`config.mk`:
```
export PLATFORM = ihp-sg13g2
export DESIGN_NAME = fetch_unit_flat
export DESIGN_NICKNAME = d
export VERILOG_FILES = /design/src/rtl/fetch_unit_if.sv /design/src/rtl/fetch_unit.sv /design/src/flat_wrapper.sv
export SDC_FILE = /design/constraint.sdc
export NUM_CORES = 1
export LEC_CHECK = 0
export BUFFER_PORTS_ARGS = -buffer_cell sg13g2_buf_2
export CAP_MARGIN = 0
export CORE_MARGIN = 25
export CORE_UTILIZATION = 59
export CTS_CLUSTER_DIAMETER = 120
export DETAILED_ROUTE_END_ITERATION = 8
export PLACE_DENSITY = 0.95
export SYNTH_ARGS = -nofsm -noshare
export SYNTH_HDL_FRONTEND = slang
export SYNTH_SLANG_ARGS = --single-unit
```
`constraint.sdc`:
```
create_clock -name clk -period 5.2 [get_ports clk]
set_clock_uncertainty 0.05 [all_clocks]
set_input_delay 0.78 -clock clk [delete_from_list [all_inputs] [get_ports clk]]
set_output_delay 0.78 -clock clk [all_outputs]
set_load 0.01 [all_outputs]
```
`src/rtl/fetch_unit_if.sv`:
```
// Bundles the instruction-memory port and the decode-side handshake of the fetch unit.
interface fetch_unit_if;
    logic        imem_req;
    logic [31:0] imem_addr;
    logic        imem_ready;
    logic [31:0] imem_rdata;
    logic [31:0] instruction;
    logic [31:0] pc_out;
    logic        inst_valid;
    logic        inst_ready;
    logic        branch_enable;
    logic [31:0] branch_target;
    logic        fetch_fault;
    logic [31:0] inst_count;

    modport master (
        output imem_req, imem_addr, instruction, pc_out, inst_valid, fetch_fault, inst_count,
        input  imem_ready, imem_rdata, inst_ready, branch_enable, branch_target
    );

    modport slave (
        input  imem_req, imem_addr, instruction, pc_out, inst_valid, fetch_fault, inst_count,
        output imem_ready, imem_rdata, inst_ready, branch_enable, branch_target
    );
endinterface

```
`src/rtl/fetch_unit.sv`:
```
// Single-outstanding instruction fetcher: request a word, present it to decode,
// then follow sequential or relative-branch flow; a misaligned target locks up in FAULT.
module fetch_unit #(
    parameter logic [31:0] RESET_PC = 32'h0000_0000
) (
    input  logic           clk,
    input  logic           rst,
    fetch_unit_if.master   bus
);

    typedef enum logic [1:0] {
        REQ   = 2'b00,
        HOLD  = 2'b01,
        FAULT = 2'b10
    } state_t;

    state_t      r_state;
    state_t      w_next_state;
    logic [31:0] r_fetch_pc;
    logic [31:0] r_instruction;
    logic [31:0] r_pc_out;
    logic [31:0] r_inst_count;
    logic [31:0] w_next_pc;
    logic [31:0] w_target;
    logic        w_capture;
    logic        w_consume;

    // State register
    always_ff @(posedge clk or posedge rst) begin
        if (rst) begin
            r_state <= REQ;
        end else begin
            r_state <= w_next_state;
        end
    end

    // Next-state, capture/consume strobes and next fetch address
    always_comb begin
        w_next_state = r_state;
        w_next_pc    = r_fetch_pc;
        w_capture    = 1'b0;
        w_consume    = 1'b0;
        w_target     = r_pc_out + bus.branch_target;
        case (r_state)
            REQ: begin
                if (bus.imem_ready) begin
                    w_capture    = 1'b1;
                    w_next_state = HOLD;
                end else begin
                    w_next_state = REQ;
                end
            end
            HOLD: begin
                if (bus.inst_ready) begin
                    w_consume = 1'b1;
                    if (bus.branch_enable) begin
                        // Misaligned target is still latched so a debugger can see it
                        w_next_pc = w_target;
                        if (w_target[1:0] == 2'b00) begin
                            w_next_state = REQ;
                        end else begin
                            w_next_state = FAULT;
                        end
                    end else begin
                        w_next_pc    = r_pc_out + 32'd4;
                        w_next_state = REQ;
                    end
                end else begin
                    w_next_state = HOLD;
                end
            end
            FAULT: begin
                w_next_state = FAULT;
            end
            default: begin
                w_next_state = FAULT;
            end
        endcase
    end

    // Fetch PC, presented instruction and consume counter
    always_ff @(posedge clk or posedge rst) begin
        if (rst) begin
            r_fetch_pc    <= RESET_PC;
            r_instruction <= 32'h0000_0000;
            r_pc_out      <= 32'h0000_0000;
            r_inst_count  <= 32'h0000_0000;
        end else begin
            if (w_capture) begin
                r_instruction <= bus.imem_rdata;
                r_pc_out      <= r_fetch_pc;
            end else begin
                r_instruction <= r_instruction;
                r_pc_out      <= r_pc_out;
            end
            if (w_consume) begin
                r_inst_count <= r_inst_count + 32'd1;
                r_fetch_pc   <= w_next_pc;
            end else begin
                r_inst_count <= r_inst_count;
                r_fetch_pc   <= r_fetch_pc;
            end
        end
    end

    // Request is masked by rst so nothing leaks to memory while reset is held
    assign bus.imem_req    = (r_state == REQ) && !rst;
    assign bus.imem_addr   = r_fetch_pc;
    assign bus.instruction = r_instruction;
    assign bus.pc_out      = r_pc_out;
    assign bus.inst_valid  = (r_state == HOLD);
    assign bus.fetch_fault = (r_state == FAULT);
    assign bus.inst_count  = r_inst_count;

endmodule

```
`src/flat_wrapper.sv`:
```
// flat-port wrapper written by rule: the top's interface ports become plain ports
module fetch_unit_flat 
#(
    parameter logic [31:0] RESET_PC = 32'h0000_0000
)
  (clk, rst, bus_imem_req, bus_imem_addr, bus_instruction, bus_pc_out, bus_inst_valid, bus_fetch_fault, bus_inst_count, bus_imem_ready, bus_imem_rdata, bus_inst_ready, bus_branch_enable, bus_branch_target);
  fetch_unit_if bus_i ();
  input  logic clk;
  input  logic rst;
  output wire logic [$bits(bus_i.imem_req)-1:0] bus_imem_req;
  output wire logic [$bits(bus_i.imem_addr)-1:0] bus_imem_addr;
  output wire logic [$bits(bus_i.instruction)-1:0] bus_instruction;
  output wire logic [$bits(bus_i.pc_out)-1:0] bus_pc_out;
  output wire logic [$bits(bus_i.inst_valid)-1:0] bus_inst_valid;
  output wire logic [$bits(bus_i.fetch_fault)-1:0] bus_fetch_fault;
  output wire logic [$bits(bus_i.inst_count)-1:0] bus_inst_count;
  input wire logic [$bits(bus_i.imem_ready)-1:0] bus_imem_ready;
  input wire logic [$bits(bus_i.imem_rdata)-1:0] bus_imem_rdata;
  input wire logic [$bits(bus_i.inst_ready)-1:0] bus_inst_ready;
  input wire logic [$bits(bus_i.branch_enable)-1:0] bus_branch_enable;
  input wire logic [$bits(bus_i.branch_target)-1:0] bus_branch_target;
  assign bus_imem_req = bus_i.imem_req;
  assign bus_imem_addr = bus_i.imem_addr;
  assign bus_instruction = bus_i.instruction;
  assign bus_pc_out = bus_i.pc_out;
  assign bus_inst_valid = bus_i.inst_valid;
  assign bus_fetch_fault = bus_i.fetch_fault;
  assign bus_inst_count = bus_i.inst_count;
  assign bus_i.imem_ready = bus_imem_ready;
  assign bus_i.imem_rdata = bus_imem_rdata;
  assign bus_i.inst_ready = bus_inst_ready;
  assign bus_i.branch_enable = bus_branch_enable;
  assign bus_i.branch_target = bus_branch_target;
  fetch_unit #(.RESET_PC(RESET_PC)) u_core (.clk(clk), .rst(rst), .bus(bus_i));
endmodule
```
Yosys cells after proc, flatten, opt, wreduce, memory -nomap -nowiden
Index checks and enable logic that the tools add are counted.
W data, S select, Z words.
{ "totals": {"register_bits": 130, "inputBits": 69, "out_inout_bits": 131, "wordCells": 25} }
{ "classes": {"n_addsub": 3, "eq_ne": 2, "n_mux": 10, "n_reduce_logical": 5} }
{ "ops": {"columns": ["operator", "n"], "rows": [
  ["$add A32 B1 Y32 const B", 1],
  ["$add A32 B3 Y32 const B", 1],
  ["$add A32 B32 Y32", 1],
  ["$mux W32", 1],
  ["$mux W2", 3],
  ["$mux W1", 5],
  ["$logic_not A2 Y1", 2],
  ["$pmux W2 S2", 1],
  ["$reduce_and A3 Y1", 1],
  ["$eq A2 B1 Y1 const B", 1],
  ["$eq A2 B2 Y1 const B", 1],
  ["$logic_and A1 B1 Y1", 1],
  ["$logic_not A1 Y1", 1]
]} }

Longest topological paths before layout
Gate-level depths: netlist of run 1.
{ "depth": {"word_depth": 6, "depth_mapped": 15, "mapped_depth_nobuf": 12} }

Worst setup path after synthesis of run 1
Ideal clock, no wire load.
{ "synth_timing": {"kind": "in2reg", "start": "input port bus_inst_ready", "end": "register u_core.r_inst_count[31], in the netlist u_core.bus.inst_count[31]", "setup_ps": 123, "arrival_ps": 2576, "required_ps": 5027, "path_slack_ps": 2451, "stages": 14, "path_cell_list": "nand4_1 > nor3_2 > and4_1 > and2_2 > buf_8 > and4_1 > buf_4 > and4_2 > nand3_1 > nor2_2 > and2_2 > and2_2 > nand3_1 > xnor2_1"} }
{ "synth_between": {"elab_chain_len": 2} }
{ "synth_lines": {"columns": ["element", "line_no", "source"], "rows": [
  ["from (decl)", "flat_wrapper.sv:19", "input wire logic [$bits(bus_i.inst_ready)-1:0] bus_inst_ready;"],
  ["$mux W1", "fetch_unit.sv:54", "if (bus.inst_ready) begin"],
  ["$mux W1", "fetch_unit.sv:44", "case (r_state)"],
  ["to (signal assigned)", "fetch_unit.sv:97", "r_inst_count <= r_inst_count + 32'd1;"],
  ["to (signal assigned)", "fetch_unit.sv:100", "r_inst_count <= r_inst_count;"],
  ["to (decl)", "fetch_unit.sv:22", "logic [31:0] r_inst_count;"]
]} }
Every way passes these cells.
A chain may end at the register's enable or synchronous reset.

Worst setup path after layout of run 1
{ "layout_timing": {"start": "input port bus_branch_target[1]", "end": "register u_core.r_fetch_pc[19], in the netlist u_core.bus.imem_addr[19]"} }
{ "layout_between": {"elab_chain_len": 2} }
{ "layout_lines": {"columns": ["element", "line_no", "source"], "rows": [
  ["from (decl)", "flat_wrapper.sv:21", "input wire logic [$bits(bus_i.branch_target)-1:0] bus_branch_target;"],
  ["$add A32 B32 Y32", "fetch_unit.sv:43", "w_target = r_pc_out + bus.branch_target;"],
  ["$mux W32", "fetch_unit.sv:56", "if (bus.branch_enable) begin"],
  ["to (signal assigned)", "fetch_unit.sv:98", "r_fetch_pc <= w_next_pc;"],
  ["to (signal assigned)", "fetch_unit.sv:101", "r_fetch_pc <= r_fetch_pc;"],
  ["to (decl)", "fetch_unit.sv:19", "logic [31:0] r_fetch_pc;"]
]} }
Every way passes these cells.

==> results of run 1 <==
[logic make-up after synthesis]
family	count (synthesis)	share of synthesized area (%)
xor+xnor	92	9.94
buf+inv	92	4.90
compound gates	148	11.1
simple gates	267	17.3
flops	130	47.4
mux	69	9.32
[report_power, final]
group	internal [mW]	switching [mW]	total (mW)
Clock	0.911	0.367	1.28
Combinational	0.664	0.692	1.36
Sequential	1.88	0.226	2.10
Total	3.45	1.28	4.74
[routing by layer]
layer	vias to the layer above	GRT usage (%)	wire length [um]
Metal2	3059	25.9	16600
Metal3	235	15.1	13100
Metal5	-	0	7
Metal1	3319	-	-
Metal4	4	0.588	1440
[worst paths after layout]
check,startpoint,end
worst min-delay path,u_core.bus.inst_count[12]$_DFFE_PP0P_,u_core.bus.inst_count[12]$_DFFE_PP0P_
max in group asynchronous,rst,u_core.bus.pc_out[20]$_DFFE_PP0P_
worst min register to register,u_core.bus.inst_count[12]$_DFFE_PP0P_,u_core.bus.inst_count[12]$_DFFE_PP0P_
worst max-delay path,bus_branch_target[1],u_core.bus.imem_addr[19]$_DFFE_PP0P_
worst max register to register,u_core.bus.pc_out[1]$_DFFE_PP0P_,u_core.bus.imem_addr[19]$_DFFE_PP0P_
min in group asynchronous,rst,u_core.bus.instruction[15]$_DFFE_PP0P_
[final cells by class]
class                   count  area [sq um]  area share [%]
clock buffers              49          1500            9.02
clock inverters             2          10.9          0.0653
inverters                  25           136           0.816
multi-input cells         576          6410            38.4
flip-flops and latches    130          6370            38.2
repair buffers            260          2250            13.5
[through the flow]
stage	power (mW)	hold slack (ns)	area (sq um)
3_3_place_gp	3.40	0.220	15200
2_1_floorplan	2.93	0.236	13400
4_1_cts	4.75	0.238	16700
5_1_grt	4.96	0.249	16700
6_report	4.74	0.234	16700
3_5_place_dp	3.45	0.231	15200
[worst register-to-register path, stage delays in order (launching register included)]
cell and delay, ns:
sg13g2_dfrbpq_1 0.27, sg13g2_a22oi_1 0.13, sg13g2_nand3b_1 0.21, sg13g2_a221oi_1 0.46, sg13g2_o21ai_1 0.19, sg13g2_a22oi_1 0.23, sg13g2_a21o_1 0.17, sg13g2_a21oi_1 0.10
sg13g2_or4_1 0.20, sg13g2_o21ai_1 0.06, sg13g2_mux2_1 0.19, sg13g2_nor3_1 0.13, sg13g2_nand3b_1 0.10
[layout by cell type (no fill, tap or decap), types with 7 or more instances in the layout]
master	instances
sg13g2_nand2b_1	9
sg13g2_buf_16	16
sg13g2_a22oi_1	21
sg13g2_buf_1	61
sg13g2_and2_1	26
sg13g2_nand2_1	78
sg13g2_buf_2	199
sg13g2_a21o_1	13
sg13g2_nor2b_1	7
sg13g2_nor2_1	50
sg13g2_dfrbpq_1	130
sg13g2_nor3_1	18
sg13g2_inv_1	27
sg13g2_mux2_1	69
sg13g2_nand4_1	8
sg13g2_xor2_1	37
sg13g2_or2_1	14
sg13g2_and3_1	7
sg13g2_buf_8	33
sg13g2_a21oi_1	33
sg13g2_xnor2_1	55
sg13g2_a221oi_1	12
sg13g2_nand3_1	26
sg13g2_o21ai_1	68
[registers in the layout, indices dropped and copies added (netlist names)]
signal / count
u_core.r_state: 2
u_core.bus.inst_count: 32
u_core.bus.instruction: 32
u_core.bus.imem_addr: 32
u_core.bus.pc_out: 32
==> results.md, run 1 <==
- Timing would allow up to 0.355 GHz.
- The max-fanout violation count is 1.
- Including well taps, the total number of placed cells is between 900 and 1000.
- The headroom to the max-slew limit is 80.2%.
- Setup repair after global routing left no endpoint under its margin.
- The worst path uses 54.2% of the clock period.
- Ranked by total cell area, the synthesized netlist is headed by sg13g2_dfrbpq_1 47%, sg13g2_mux2_1 9.3%, sg13g2_xnor2_1 5.9%.
- Of the synthesized area, sequential elements account for between 40% and 50%.
- The number of pins with negative max-slew slack in the final report was 0.
- STA classifies the critical path startpoint as an input port.
- After detailed routing, the average wire length per cell comes to 29.9 um.
- The final count of hold timing violations is 0.
- Synthesis produced a netlist whose cell count is 798.
- After floorplanning, the core was sized to cover 0.0221 sq mm.
- The detailed router finished its first iteration with 479 violations.
- The area of the die is 0.0404 sq mm.
- The total detailed-routing wirelength is around 31 mm.
- The worst endpoint data arrival time is 3.00 ns.
- The clock transition at the register clock pins on the worst setup and hold paths after CTS is 0.02 ns.
- The maximum fanout count along the critical path is 5.
- The final critical delay including setup and external delays is 2.82 ns.
- The total leakage power is 486 nW.
- The number of antenna diodes in the final layout is 0.
- The mean area per synthesized cell is roughly 17 sq um.
- The final routed DRC violation total is 0.
- The wire length of the first global-routing pass is roughly 47 mm.
- The number of buffers and inverters on the critical path is 1.
- The library cell with the highest instance count after synthesis is sg13g2_dfrbpq_1.
- For this configuration, the core starts out at a cell density of about three fifths.
- Buffers inserted to repair hold after CTS numbered 0.
- The synthesized cell area is 0.0134 sq mm.
- The areal power density over the cells is 284 mW/mm^2.
- Along the worst hold path, the cell count comes to 1.
- For the final routed database, the setup TNS stands at 0 ns.
- The reg-to-reg setup timing slack is about 2.6 ns.
- The required time of the worst setup path is roughly 5.4 ns.
- TritonCTS built the clock tree.
- For this run, the detailed router's first-pass iteration total came to 5.
- Input and output buffers added on the ports amount to between 150 and 200.
- The number of antenna violations at the first check in global routing is 0.
- VDD sags by at most 3.80 mV.
- After synthesis, the most frequently instantiated cells are 130 x sg13g2_dfrbpq_1, 78 x sg13g2_nand2_1, 69 x sg13g2_mux2_1.
- The weighted congestion at the end of routability-driven global placement is 0.551.
- Relative to the synthesized area, the layout overhead comes to 24.1%.
- In the final design database the tool counted roughly 1100 nets.
- The vias per cell is about 6.4.
- Summed over all instances, the cell type with the most area after synthesis is sg13g2_dfrbpq_1.
- Synthesis produced a netlist with a net count of 867.
- The number of cells on the worst reg-to-reg path is 12.
- The height of the die is 201 um.
- The critical path depth in cells is 13.
- The family with the most delay on the worst path is compound AO/OA/AOI/OAI gates.
- The largest net degree at the start of global routing is 17.
- The type of the worst min-delay path is register to register.
- Prior to clock tree synthesis, the placed netlist has a worst setup slack of 2.11 ns.
- The worst setup path is captured at a register.
- The number of instances resized during post-cts repair is 0.
- Setup violations remaining at the end of the flow were counted as 0.
- The total number of vias is 6617.
- The minimum setup slack in the final design is between 2 and 2.5 ns.
- The number of ports placed on the die boundary is 200.
- The H-tree depth is 5.
- The count of fill cells added during filler insertion is 898.
- The type of the worst setup path is input port to register.
- TritonCTS created 49 clock buffers.
- The via count of the first global-routing pass is 6636.
- On the worst path, the slowest cell contributes a delay of about 0.46 ns.
- Walking the worst path, the cells encountered are buf_2, a22oi_1, nand3b_1, a221oi_1, o21ai_1, a22oi_1, a21o_1, a21oi_1, or4_1, o21ai_1, mux2_1, nor3_1, nand3b_1.
- The max-capacitance violation count is 0.
- For the pin with the worst max-slew slack, the measured transition is 0.496 ns.
- At the end of the flow the core is filled with cells to 75.3%.
- The maximum count of clock buffers along a single path is 3.
- The number of unique standard cell types used by synthesis is 34.
- The flow ran to the end, but the final reports show violations.
- After global routing the overflow that remains totals 0.
- The share of the synthesized area in the top cell type is 47.4%.
- The post-CTS setup repair buffer count is 0.
- For this run, the total global-route usage over all layers was measured as 10.1%.
- The tree is rooted in a sg13g2_buf_8.
- In the synthesized netlist the dominant register cell turns out to be sg13g2_dfrbpq_1.
- The slowest stage of the critical path belongs to the cell sg13g2_a221oi_1.
- The checks that failed: max-fanout violations.
- The number of sinks handled by clock tree synthesis is 130.
- The number of warnings printed during yosys synthesis is 1.
- Across the placement rows, the number of tap cells is 0.
- Detailed placement ended at an HPWL of 24.2 mm.
- The flop and latch count out of synthesis is 130.
- The die outline width is 201 um.
- In the final layout, the share of cells above drive strength 1 is 24.6%.
- For this run, the number of standard cells in the final layout without fillers is 1042.
- The remaining number of nets flagged by the antenna check after routing is 0.
- The number of rows created at floorplan is 39.
- The later pin in the worst-skew pair is clocked with a latency of 0.36 ns.
(Power assumes the default switching activity.)
==> inputs of run 2 (changes only) <==
- CORE_UTILIZATION: 59 -> 50
- PLACE_DENSITY: 0.95 -> 0.86
- clock period: 5.2 -> 2.26 ns (I/O delays scaled with it)
==> results.md, run 2 (synthesis gave the netlist of run 1 again) <==
- The count of inserted antenna diode cells came to 0 (unchanged).
- The type of the worst setup path is register to register (was input port to register).
- The number of pins with negative max-slew slack in the final report is 0 (unchanged).
- The most common library cell in the layout ignoring fill and taps is sg13g2_buf_2 (unchanged).
- The global-route track usage on Metal2 came to 22.6% (was 25.9%).
- The final routed DRC violation total is 0 (unchanged).
- The clock insertion delay at the later pin of the skew report is 0.37 ns (was 0.36 ns).
- The remaining number of nets flagged by the antenna check after routing was 0 (unchanged).
- The type of the worst min-delay path is input port to register (was register to register).
- The largest net degree at the start of global routing is 17 (unchanged).
- The height of the die is 214 um (was 201 um).
- Result of the run: finished, violations left (unchanged).
- The final count of hold timing violations came to 0 (unchanged).
- The number of cells on the worst hold path is 2 (was 1).
- The Metal3 capacity usage during global routing was 14.6% (was 15.1%).
- The number of ports placed on the die boundary is 200 (unchanged).
- The total detailed-routing wirelength came to 32.0 mm (was 31.1 mm).
- The filler-free cell count of the finished design is 1099 (was 1042).
- The sum of net half-perimeters after detailed placement is 25.3 mm (was 24.2 mm).
- Crit path cell chain: nand3_1, nor4_2, and4_1, and2_2, and4_1, and4_2, nand3_1, nor2_2, and2_2, and2_2, nand3_1, xnor2_1 (was buf_2, a22oi_1, nand3b_1, a221oi_1, o21ai_1, a22oi_1, a21o_1, a21oi_1, or4_1, o21ai_1, mux2_1, nor3_1, nand3b_1).
- The reg-to-reg setup timing slack is 0.11 ns (was 2.59 ns).
- The count of fill cells added during filler insertion is 1253 (was 898).
- The area of the die is 0.0458 sq mm (was 0.0404 sq mm).
- The final critical delay including setup and external delays is 2.15 ns.
- The number of rows created at floorplan is 42 (was 39).
- The headroom to the max-slew limit is 88.4% (was 80.2%).
- The measured slew at the worst slew-check pin was 0.292 ns (was 0.496 ns).
- The share of layout cells above drive strength 1 was 25.0% (was 24.6%).
- The total CTS buffers came to 49 (unchanged).
- The TritonCTS clock tree is done (unchanged).
- The max-capacitance violation count is 0 (unchanged).
- The layout overhead on the synthesized area is 27.7% (was 24.1%).
- The number of cells on the worst reg-to-reg path is 12 (unchanged).
- The total leakage power is 678 nW (was 486 nW).
- The total placed cells including tap cells is 1039 (was 991).
- The net count reported at finish is 1168 (was 1111).
- The minimum setup slack in the final design is 0.111 ns (was 2.38 ns).
- The type of destination of the critical path was a register (unchanged).
- Derived from the worst setup path, the maximum achievable clock frequency is around 0.47 GHz.
- The total number of vias was 6646 (was 6617).
- The core area was 0.0259 sq mm (was 0.0221 sq mm).
- The required time of the worst setup path is 2.45 ns (was 5.38 ns).
- The highest-utilization routing layer at the global route stage was Metal2 (unchanged).
- The final setup TNS came to 0 ns (unchanged).
- The weighted congestion at the end of routability-driven global placement is 0.599 (was 0.551).
- The vias per cell is 6.05 (was 6.35).
- The length of routed Metal3 wiring is 14.2 mm (was 13.1 mm).
- The end point of the worst hold path is u_core.r_state[0]$_DFF_PP0_ (was u_core.bus.inst_count[12]$_DFFE_PP0P_).
- The post-placement worst setup slack is -0.0864 ns (was 2.11 ns).
- The area of placed instances was 0.0155 sq mm (was 0.0152 sq mm).
- The final-report setup violation count is 0 (unchanged).
- The startpoint of the worst hold path is bus_inst_ready (was u_core.bus.inst_count[12]$_DFFE_PP0P_).
- The maximum fanout count along the critical path came to 5 (unchanged).
- The number of antenna violations at the first check in global routing is 0 (unchanged).
- The initial core utilization was 51.9% (was 60.7%).
- The areal power density over the cells is 643 mW/mm^2 (was 284 mW/mm^2).
- The startpoint type of the worst setup path was a register (was input port).
- The die outline width is 214 um (was 201 um).
- Violated checks: max-fanout violations (unchanged).
- The slowest stage cell on the critical path is sg13g2_dfrbpq_1 (was sg13g2_a221oi_1).
- The H-tree depth was 5 (unchanged).
- The iteration-0 DRC count of the detailed router is 473 (was 479).
- The max-fanout violation count is 1 (unchanged).
- The number of sinks handled by clock tree synthesis is 130 (unchanged).
- The clock transition at the register clock pins on the worst setup and hold paths after CTS was 0.03 ns (was 0.02 ns).
- The largest voltage drop on the vdd net is 10.3 mV (was 3.80 mV).
- The maximum count of clock buffers along a single path is 3 (unchanged).
- The library cell used as clock root buffer is sg13g2_buf_8 (unchanged).
- The Metal4 track demand over resource was 0.241% (was 0.588%).
- The largest incremental delay on the critical path is 0.22 ns (was 0.46 ns).
- The wire length per cell after detailed routing was 29.2 um (was 29.9 um).
- The worst endpoint data arrival time came to 2.34 ns (was 3.00 ns).
- The via count of the first global-routing pass is 6773 (was 6636).
- The overflow left after global routing was 0 (unchanged).
- The wire length of the first global-routing pass is 48.0 mm (was 46.7 mm).
- The total number of tap cells is 0 (unchanged).
- The endpoint of the most critical register-to-register path is u_core.bus.inst_count[31]$_DFFE_PP0P_ (was u_core.bus.imem_addr[19]$_DFFE_PP0P_).
- The reg-to-reg startpoint was u_core.bus.inst_count[10]$_DFFE_PP0P_ (was u_core.bus.pc_out[1]$_DFFE_PP0P_).
- The post-route Metal2 wirelength was 17.0 mm (was 16.6 mm).
- The area of all placed cells without fillers was 0.0172 sq mm (was 0.0167 sq mm).
- The number of buffers added on ports is 199 (unchanged).
- The final period utilization is approximately 95%.
- The routed length on Metal4 was 822 um (was 1.44 mm).
- The global-route total usage across every layer is 9.14% (was 10.1%).
- Commonest cells after routing, fill and taps aside: 208 x sg13g2_buf_2, 126 x sg13g2_dfrbpq_1, 109 x sg13g2_buf_1, 78 x sg13g2_nand2_1, 69 x sg13g2_mux2_1 (was 199 x sg13g2_buf_2, 130 x sg13g2_dfrbpq_1, 78 x sg13g2_nand2_1, 69 x sg13g2_mux2_1, 68 x sg13g2_o21ai_1).
- The number of iterations in the first detailed-routing pass is 5 (unchanged).
[run 2: cell count changes in the layout (fill, tap and decap cells not counted), moves of 4 or more]
cell,before,now
sg13g2_dfrbpq_2,0,4
sg13g2_buf_1,61,109
sg13g2_buf_2,199,208
sg13g2_dfrbpq_1,130,126
[run 2: metal layers]
metal	share of wire, %	up-vias
Metal5	0.14	-
Metal4	2.6	5
Metal1	-	3432
Metal3	44	164
Metal2	53	3045
[run 2: repair_timing]
action                     4_1_cts  5_1_grt
hold endpoints to repair         0        0
setup endpoints to repair        1       16
pin swaps                        0       11
setup buffers                    0        9
resized for setup                1       10
hold buffers                     0        0
[run 2: report_power, final]
group | switching (mW) | internal (mW)
Clock | 0.852 | 2.10
Sequential | 0.457 | 4.32
Combinational | 1.68 | 1.63
[run 2: through the flow]
stage	util, %	hold WS, ns	total power, mW
floorplan	-	0.236	6.73
global placement	59.9	0.220	7.96
global route	66.2	0.0839	11.6
detailed placement	59.9	0.231	8.05
finish	66.2	0.109	11.0
CTS	65.8	0.0835	11.0
[run 2: area by class of cell]
type | count | area [sq um] | share of cell area [%]
multi-input combinational | 576 | 6450 | 37.6
sequential | 130 | 6380 | 37.2
timing repair buffer | 317 | 2680 | 15.6
clock buffer | 49 | 1500 | 8.77
inverter | 25 | 138 | 0.804
clock inverter | 2 | 10.9 | 0.0635
[run 2: worst max path at each step]
stage,from,endpoint,slack [ns],cells after the start
finish,u_core.bus.inst_count[10]$_DFFE_PP0P_,u_core.bus.inst_count[31]$_DFFE_PP0P_,0.11,12
detailed placement,bus_branch_target[1],u_core.bus.imem_addr[24]$_DFFE_PP0P_,-0.09,14
floorplan,bus_inst_ready,u_core.bus.inst_count[31]$_DFFE_PP0P_,-0.05,14
global route,u_core.bus.pc_out[3]$_DFFE_PP0P_,u_core.bus.imem_addr[12]$_DFFE_PP0P_,-0.004,14
global placement,bus_branch_target[1],u_core.bus.imem_addr[24]$_DFFE_PP0P_,-0.03,14
CTS,u_core.bus.pc_out[3]$_DFFE_PP0P_,u_core.bus.imem_addr[24]$_DFFE_PP0P_,0.004,13
[run 2: worst max-delay path: cells and delay by family, from the launching register on]
| kind | cells | cell delay [ns] |
|---|---|---|
| DFF | 1 | 0.22 |
| and+or+nand+nor | 11 | 1.62 |
| xor gates and xnor gates | 1 | 0.13 |
==> inputs of run 3 (changes only) <==
- CORE_UTILIZATION: 50 -> 30
- PLACE_DENSITY: 0.86 -> 0.58
==> results.md, run 3 (synthesis gave the netlist of run 1 again) <==
- The clock transition at the register clock pins on the worst setup and hold paths after CTS is 0.03 ns (about the same).
- The overflow left after global routing is 0 (unchanged).
- The total number of vias was 6423 (was 6646).
- The startpoint type of the worst setup path is a register (unchanged).
- The wire length per cell after detailed routing is 30.8 um (was 29.2 um).
- The worst setup path startpoint is u_core.bus.inst_count[11]$_DFFE_PP0P_ (was u_core.bus.inst_count[10]$_DFFE_PP0P_).
- The vias per cell came to 5.80 (was 6.05).
- Setup repair after global routing could not meet its margin everywhere.
- The H-tree depth is 5 (unchanged).
- The type of the worst setup path is register to register (unchanged).
- The height of the die is 262 um (was 214 um).
- The startpoint of the worst hold path was bus_imem_rdata[24] (was bus_inst_ready).
- The worst-case hold slack is 0.116 ns (was 0.109 ns).
- The worst endpoint data arrival time came to 2.33 ns (was 2.34 ns).
- The number of rows created at floorplan came to 55 (was 42).
- The type of destination of the critical path is a register (unchanged).
- The number of antenna violations at the first check in global routing came to 0 (unchanged).
- The final setup TNS is 0 ns (unchanged).
- The number of pins with negative max-slew slack in the final report was 0 (unchanged).
- Result of the run: finished, violations left (unchanged).
- The layout overhead on the synthesized area is 28.1% (was 27.7%).
- The library cell used as clock root buffer is sg13g2_buf_8 (unchanged).
- The final critical delay including setup and external delays was 2.13 ns (was 2.15 ns).
- The via count of the first global-routing pass is 6812 (was 6773).
- The reg-to-reg startpoint is u_core.bus.inst_count[11]$_DFFE_PP0P_ (was u_core.bus.inst_count[10]$_DFFE_PP0P_).
- The largest net degree at the start of global routing is 17 (unchanged).
- The net count reported at finish was 1176 (was 1168).
- The core area is 0.0439 sq mm (was 0.0259 sq mm).
- The total detailed-routing wirelength is 34.1 mm (was 32.0 mm).
- The max-capacitance violation count is 0 (unchanged).
- The global-route total usage across every layer is 6.53% (was 9.14%).
- The number of hold-repair buffers added at the cts stage came to 0 (unchanged).
- The routed length on Metal4 was 294 um (was 822 um).
- The wire length of the first global-routing pass was 50.5 mm (was 48.0 mm).
- The area of the die is 0.0685 sq mm (was 0.0458 sq mm).
- The maximum fanout count along the critical path is 4 (was 5).
- The count of inserted antenna diode cells came to 0 (unchanged).
- The total leakage power is 1770 nW (was 678 nW).
- The maximum count of clock buffers along a single path was 3 (unchanged).
- The die outline width is 262 um (was 214 um).
- The highest clock rate is 0.470 GHz (was 0.465 GHz).
- The initial core utilization came to 30.6% (was 51.9%).
- The final period utilization was 94.2% (was 95.1%).
- The count of fill cells added during filler insertion is 2798 (was 1253).
- The number of buffers added on ports was 199 (unchanged).
- The number of iterations in the first detailed-routing pass is 5 (unchanged).
- The largest voltage drop on the vdd net is 11.5 mV (was 10.3 mV).
- The clock insertion delay at the later pin of the skew report is 0.36 ns (was 0.37 ns).
- The post-route Metal2 wirelength is 17.7 mm (was 17.0 mm).
- Commonest cells after routing, fill and taps aside: 206 x sg13g2_buf_2, 128 x sg13g2_dfrbpq_1, 116 x sg13g2_buf_1, 78 x sg13g2_nand2_1, 69 x sg13g2_mux2_1 (was 208 x sg13g2_buf_2, 126 x sg13g2_dfrbpq_1, 109 x sg13g2_buf_1, 78 x sg13g2_nand2_1, 69 x sg13g2_mux2_1).
- The total number of tap cells is 0 (unchanged).
- The total CTS buffers is 49 (unchanged).
- The max-fanout violation count is 1 (unchanged).
- The required time of the worst setup path was 2.46 ns (was 2.45 ns).
- The number of sinks handled by clock tree synthesis was 130 (unchanged).
- The weighted congestion at the end of routability-driven global placement is 0.536 (was 0.599).
- The areal power density over the cells came to 641 mW/mm^2 (was 643 mW/mm^2).
- The final-report setup violation count is 0 (unchanged).
- The final routed DRC violation total is 0 (unchanged).
- The sum of net half-perimeters after detailed placement is 27.7 mm (was 25.3 mm).
- The minimum setup slack in the final design came to 0.131 ns (was 0.111 ns).
- The share of layout cells above drive strength 1 is 24.6% (was 25.0%).
- The iteration-0 DRC count of the detailed router is 268 (was 473).
- The headroom to the max-slew limit is 88.3% (was 88.4%).
- The final count of hold timing violations is 0 (unchanged).
- The number of ports placed on the die boundary is 200 (unchanged).
- The most common library cell in the layout ignoring fill and taps is sg13g2_buf_2 (unchanged).
- The TritonCTS clock tree is done (unchanged).
- Violated checks: max-fanout violations (unchanged).
- The measured slew at the worst slew-check pin came to 0.294 ns (was 0.292 ns).
- The length of routed Metal3 wiring was 16.2 mm (was 14.2 mm).
- The post-placement worst setup slack is -0.0177 ns (was -0.0864 ns).
- The type of the worst min-delay path is input port to register (unchanged).
- The remaining number of nets flagged by the antenna check after routing is 0 (unchanged).
-- run 3: critical path, cell delays in order (launching register included) --
cell and delay [ns]:
sg13g2_dfrbpq_1 0.22, sg13g2_nand3_1 0.18, sg13g2_nor4_2 0.14, sg13g2_buf_2 0.11, sg13g2_and4_1 0.17, sg13g2_and2_2 0.12
sg13g2_and4_1 0.17, sg13g2_and4_2 0.20, sg13g2_nand3_1 0.14, sg13g2_nor2_2 0.08, sg13g2_and2_2 0.12, sg13g2_and2_2 0.12
sg13g2_nand3_1 0.10, sg13g2_xnor2_1 0.10
-- run 3: through the flow --
stage | cell area (sq um) | utilization (%) | std cells | total power, mW
after floorplan | 13400 | - | 798 | 6.73
after global placement | 15700 | 35.7 | 1054 | 8.10
after detailed placement | 15700 | 35.7 | 1054 | 8.13
after CTS | 17200 | 39.1 | 1105 | 11.2
after global routing | 17200 | 39.2 | 1107 | 11.7
final | 17200 | 39.2 | 1107 | 11.0
-- run 3: what timing repair did --
action	4_1_cts	5_1_grt
setup buffers	0	2
endpoints found under the setup margin	0	6
gates resized for setup	0	5
hold endpoints to repair	0	0
-- run 3: path summary, 6_finish.rpt --
kind                                                          endpoint  slack, ns  depth (start not counted)
worst max-delay path             u_core.bus.inst_count[31]$_DFFE_PP0P_       0.13                         13
worst min-delay path            u_core.bus.instruction[24]$_DFFE_PP0P_       0.12                          2
worst max register to register   u_core.bus.inst_count[31]$_DFFE_PP0P_       0.13                         13
worst min register to register   u_core.bus.inst_count[31]$_DFFE_PP0P_       0.24                          1
max in group asynchronous         u_core.bus.imem_addr[17]$_DFFE_PP0P_       1.28                          5
min in group asynchronous         u_core.bus.imem_addr[31]$_DFFE_PP0P_       0.37                          3
-- run 3: area by class of cell --
class                   instances  area (sq um)  area share [%]
multi-input cells             576          6440            37.4
clock buffers                  49          1500            8.74
flip-flops and latches        130          6370            37.0
inverters                      25           138           0.801
repair buffers                325          2750            16.0
clock inverters                 2          10.9          0.0632
-- run 3: layer usage --
layer	global-route usage (%)	up-vias	part of all wire (%)
Metal5	0	-	0
Metal4	0	0	0.86
Metal3	11.2	54	47
Metal2	15.3	2931	52
Metal1	-	3438	-
-- run 3: where the power goes --
part / internal [mW] / total, mW / switching [mW]
registers: 4.32 / 4.78 / 0.460
clock network: 2.10 / 2.98 / 0.883
logic: 1.62 / 3.27 / 1.65
total: 8.03 / 11.0 / 3.00
